## config.mk

```make
export PLATFORM = ihp-sg13g2
export DESIGN_NAME = framebuffer_writer
export DESIGN_NICKNAME = d
export VERILOG_FILES = /design/src/rtl/framebuffer_writer.sv
export SDC_FILE = /design/constraint.sdc
export NUM_CORES = 1
export LEC_CHECK = 0
export BUFFER_PORTS_ARGS = -buffer_cell sg13g2_buf_2
export CORE_UTILIZATION = 62
export CTS_BUF_LIST = sg13g2_buf_2 sg13g2_buf_4 sg13g2_buf_8
export CTS_CLUSTER_SIZE = 5
export DETAILED_ROUTE_END_ITERATION = 12
export HOLD_SLACK_MARGIN = 0.12
export PLACE_DENSITY = 0.88
export SLEW_MARGIN = 30
export SYNTH_ARGS = -nofsm -noshare
export SYNTH_HDL_FRONTEND = slang
export SYNTH_SLANG_ARGS = --single-unit
```

## constraint.sdc

```tcl
create_clock -name clk -period 3.83 [get_ports clk]
set_input_delay 0.1915 -clock clk [delete_from_list [all_inputs] [get_ports clk]]
set_output_delay 0.1915 -clock clk [all_outputs]
set_load 0.005 [all_outputs]
```

## src/rtl/framebuffer_writer.sv

```systemverilog
// Write-side engine for the frame memory port A: single-pixel writes and
// clipped rectangle fills, one memory write per clock, row-major addressing.
module framebuffer_writer #(
  parameter int IMG_W  = 640,
  parameter int IMG_H  = 480,
  parameter int ADDR_W = 19,
  parameter int PIX_W  = 8
) (
  input  logic              clk,
  input  logic              rst,
  input  logic              cmd_valid,
  output logic              cmd_ready,
  input  logic              cmd_fill,
  input  logic [9:0]        cmd_x,
  input  logic [8:0]        cmd_y,
  input  logic [9:0]        cmd_w,
  input  logic [8:0]        cmd_h,
  input  logic [PIX_W-1:0]  cmd_color,
  output logic [ADDR_W-1:0] address_a_sig,
  output logic [PIX_W-1:0]  data_a_sig,
  output logic              wren_a_sig,
  output logic              busy,
  output logic              done,
  output logic              err
);

  localparam logic [9:0]        W10 = 10'(IMG_W);
  localparam logic [8:0]        H9  = 9'(IMG_H);
  localparam logic [ADDR_W-1:0] W_A = ADDR_W'(IMG_W);

  typedef enum logic [1:0] {IDLE, FILL, FDONE} state_t;

  state_t      state;
  logic [9:0]  wc_r;
  logic [8:0]  hc_r;
  logic [9:0]  col;
  logic [8:0]  row;

  function automatic logic [9:0] clip_w(input logic [9:0] req, input logic [9:0] room);
    return (req < room) ? req : room;
  endfunction

  function automatic logic [8:0] clip_h(input logic [8:0] req, input logic [8:0] room);
    return (req < room) ? req : room;
  endfunction

  logic              in_range;
  logic [9:0]        wc;
  logic [8:0]        hc;
  logic [ADDR_W-1:0] start_addr;
  logic              last_col;
  logic              last_row;

  // Room values wrap for out-of-range origins, but those commands are rejected.
  assign in_range   = (cmd_x < W10) && (cmd_y < H9);
  assign wc         = clip_w(cmd_w, W10 - cmd_x);
  assign hc         = clip_h(cmd_h, H9 - cmd_y);
  assign start_addr = ADDR_W'(cmd_y) * W_A + ADDR_W'(cmd_x);
  assign last_col   = (col == wc_r - 10'd1);
  assign last_row   = (row == hc_r - 9'd1);

  always_ff @(posedge clk) begin
    if (rst) begin
      state         <= IDLE;
      cmd_ready     <= 1'b1;
      busy          <= 1'b0;
      wren_a_sig    <= 1'b0;
      address_a_sig <= '0;
      data_a_sig    <= '0;
      done          <= 1'b0;
      err           <= 1'b0;
    end else begin
      wren_a_sig <= 1'b0;
      done       <= 1'b0;
      err        <= 1'b0;
      case (state)
        IDLE: begin
          if (cmd_valid) begin
            if (!in_range) begin
              err <= 1'b1;
            end else if (!cmd_fill) begin
              wren_a_sig    <= 1'b1;
              address_a_sig <= start_addr;
              data_a_sig    <= cmd_color;
              done          <= 1'b1;
            end else if (wc == 10'd0 || hc == 9'd0) begin
              done <= 1'b1;
            end else begin
              state         <= FILL;
              cmd_ready     <= 1'b0;
              busy          <= 1'b1;
              wren_a_sig    <= 1'b1;
              address_a_sig <= start_addr;
              data_a_sig    <= cmd_color;
              wc_r          <= wc;
              hc_r          <= hc;
              col           <= 10'd0;
              row           <= 9'd0;
              done          <= (wc == 10'd1) && (hc == 9'd1);
            end
          end
        end
        FILL: begin
          // Outputs show the current pixel; this edge advances to the next one.
          if (last_col && last_row) begin
            state <= FDONE;
            busy  <= 1'b0;
          end else if (last_col) begin
            wren_a_sig    <= 1'b1;
            col           <= 10'd0;
            row           <= row + 9'd1;
            address_a_sig <= address_a_sig + W_A - ADDR_W'(wc_r) + ADDR_W'(1);
            done          <= (wc_r == 10'd1) && (row + 9'd1 == hc_r - 9'd1);
          end else begin
            wren_a_sig    <= 1'b1;
            col           <= col + 10'd1;
            address_a_sig <= address_a_sig + ADDR_W'(1);
            done          <= last_row && (col + 10'd1 == wc_r - 10'd1);
          end
        end
        FDONE: begin
          state     <= IDLE;
          cmd_ready <= 1'b1;
        end
        default: begin
          state     <= IDLE;
          cmd_ready <= 1'b1;
          busy      <= 1'b0;
        end
      endcase
    end
  end

endmodule

```

==> out/metrics.yaml <==
hold_violations: 0
holdPathEnd: "err$_SDFF_PP0_"
fin_tns_setup_ns: 0
ys_ff_latch: 72
timing.fmax_ghz: 0.3311
yosys_warnings: 1
cts_max_path_buffers: 2
viasPerCell: 6.556
fp.dieH_um: 187.1
fin_crit_sh: 0.7886
htreeDepth: 4
syn_area_per_cell_um2: 12.28
core-area_um2: 22360
drv_fanout: 1
n_tap_cell: 0
synth_cell_type_count: 38
cellLeakagePower_nw: 491.9
insertion_delay_ns: 0.23
ios: 82
grt_max_degree: 17
reg2reg_from: "wc_r[0]$_DFFE_PP_"
drc_errors: 0
cts_sinks: 72
drtIter0Drc: 635
critical_path_class: "reg -> reg"
rows: 39
grt_pass1_wl_mm: 50.25
die_w_um: 187.1
area_growth_syn_to_layout_pct: 8.123
critPathRequiredTime_ns: 3.93
grt_pass1_vias: 7976
post_drt_wl_per_cell_um: 24.24
numCtsBuffers: 17
grt_usage: 0.1216
syn-cell-area_um2: 14340
diodes: 0
rr_worst_depth: 15
yosysMostFrequentCell: "o21ai_1"
antenna_violating_nets_post_route: 0
grt-ovfl-total: 0
initial_core_util: 0.6414
synth_cells: 1168
failed_checks: "max-fanout violations"
arrival_ns: 3.12
rsz0062_at_grt: "no"
powerDensity_nw_per_um2: 175.5
hold_buffers: 0
hold_path.class: "in -> reg"
clock_skew_ns: 0.005100
nets: 1345
cpMostUsedCell: "buf_1"
dp_hpwl_mm: 25.31
slew_violations: 0
worst_pin_slew_ns: 0.4790
drt_pass1_iterations: 5
period_minus_slack_ns: 3.020
max_stage_delay_ns: 0.32
antenna_found_initial: 0
ys.flop_type: "dfrbpq_1"
wirelength_mm: 31.54
synthTopCellsByArea: "dfrbpq_1 (25%), o21ai_1 (7.9%), xnor2_1 (6.3%)"
port_buffers: 81
timing.rr.end: "address_a_sig[6]$_SDFFE_PP0P_"
seq_area_frac_synth: 0.2460
p_seq_frac: 0.462
clkTransAtPathRegs_ns: 0.03
setup_viol: 0
crit_path_max_fanout: 8
cap_violations: 0
root_buffer: "buf_8"
drive_above_1_share: 0.08532
swShare: 0.3123
r2r_slack_ns: 0.81
crit_path_top_delay_cell: "a221oi_1"
start_kind: "register"
cp-end-kind: "register"
p_clk_frac: 0.200
synth_top_cell_by_area: "dfrbpq_1"
outcome: "finished, violations left"
ctsResizeCount: 0
synth_top_area_share: 0.2460
maxSlewHeadroom: 0.8090
p_sw_mw: 0.8499
cts_setup_buffers: 0
hp-start: "cmd_valid"
fin_util: 0.6934
gp_congestion: 0.5497
cts_tree: "done"
p_int_mw: 1.871
crit_chain: "buf_1, or3_1, nor3_1, xnor2_1, xor2_1, and3_1, and3_1, nand2b_1, and2_1, a221oi_1, buf_1, buf_1, a21o_1, a22oi_1, nor2_1"
hold_ws_ns: 0.1674
ir_drop_mv: 4.632
die-area_um2: 35000
synthTopCellsByCount: "o21ai_1 (125), a21oi_1 (99), nor2_1 (98)"
vias: 8529
comb_power_share: 0.338
worstHoldPathCells: 3
-- placed cells by master (no fill, tap or decap), types with 3 or more instances in the layout --
master,count
buf_2,81
nand2b_1,35
and3_1,13
or3_1,12
nor4_2,4
o21ai_1,125
or2_1,17
nand3_1,42
nor2b_1,31
or4_1,7
buf_8,17
nor2_1,98
tiehi,72
buf_1,75
a21oi_1,99
dfrbpq_1,72
and2_1,34
mux2_1,37
nor3_2,4
nand2_1,94
nand4_1,14
inv_1,59
nor4_1,11
nor3_1,63
xnor2_1,62
a22oi_1,33
and4_1,3
a21o_1,29
a221oi_1,21
nand3b_1,11
xor2_1,20
-- sequential cells by signal (all words and copies together) (netlist names), 2 cells and up --
name	flops
row	9
data_a_sig	8
hc_r	9
col	10
state	2
wc_r	10
address_a_sig	19
-- critical path, delay by kind of cell, from the launching register on --
kind	cells	cell delay (ns)
flops	1	0.23
buf+inv	3	0.64
compound gates	3	0.51
simple gates	7	1.11
xor+xnor	2	0.39
-- metrics by stage --
step	worst slack, ns	total power, mW	instances	instance area [µm²]
floorplan	1.584	1.958	1239	14860
global placement	0.8621	2.125	1276	15060
detailed placement	0.6946	2.156	1276	15060
CTS	0.8563	2.705	1301	15510
global route	0.5879	2.855	1301	15510
finish	0.8096	2.721	1301	15510
-- metal layers --
metal / GRT usage / vias up / wire length, µm
Metal2: 0.3138 / 3818 / 15790
Metal1: - / 4274 / -
Metal4: 0.008470 / 6 / 2423
Metal3: 0.1793 / 431 / 13290
Metal5: 0 / - / 32
-- cells by family (layout without fill, tap and decap cells) --
| logic type | Yosys count | count (layout) | share of synthesized area |
|---|---|---|---|
| flops | 72 | 72 | 0.2460 |
| compound gates | 307 | 307 | 0.2136 |
| buf+inv | 171 | 233 | 0.09502 |
| simple gates | 497 | 497 | 0.3124 |
| mux | 38 | 38 | 0.04947 |
| xor+xnor | 82 | 82 | 0.08300 |
| other cells | 1 | 72 | 0.0005061 |
-- final cells by class --
cell class                      instances  area (µm²)
Clock buffer                           17       401.0
Timing Repair Buffer                  156        1279
Clock inverter                          8       43.55
Tie cell                               72       522.5
Fill cell                            1184        6855
Inverter                               52       288.5
Multi-Input combinational cell        924        9444
Sequential cell                        72        3527
-- how the worst max path moves through the flow --
stage	startpoint	to	slack (ns)	cells past startpoint
after CTS	wc_r[0]$_DFFE_PP_	address_a_sig[6]$_SDFFE_PP0P_	0.86	15
final	wc_r[0]$_DFFE_PP_	address_a_sig[6]$_SDFFE_PP0P_	0.81	15
after global routing	wc_r[0]$_DFFE_PP_	address_a_sig[6]$_SDFFE_PP0P_	0.59	15
after detailed placement	cmd_x[1]	address_a_sig[6]$_SDFFE_PP0P_	0.69	16
after floorplan	cmd_y[2]	row[3]$_SDFFCE_PN0P_	1.58	16
after global placement	cmd_x[1]	address_a_sig[2]$_SDFFE_PP0P_	0.86	16
-- power by group through the flow --
stage                     Clock, mW  Combinational, mW  Sequential [mW]
after detailed placement          0              0.894             1.26
after global placement            0              0.866             1.26
after floorplan                   0              0.769             1.19
after global routing          0.579               1.01             1.27
after CTS                     0.549              0.902             1.25
final                         0.544              0.921             1.26
Power figures use the tool's default switching activity.
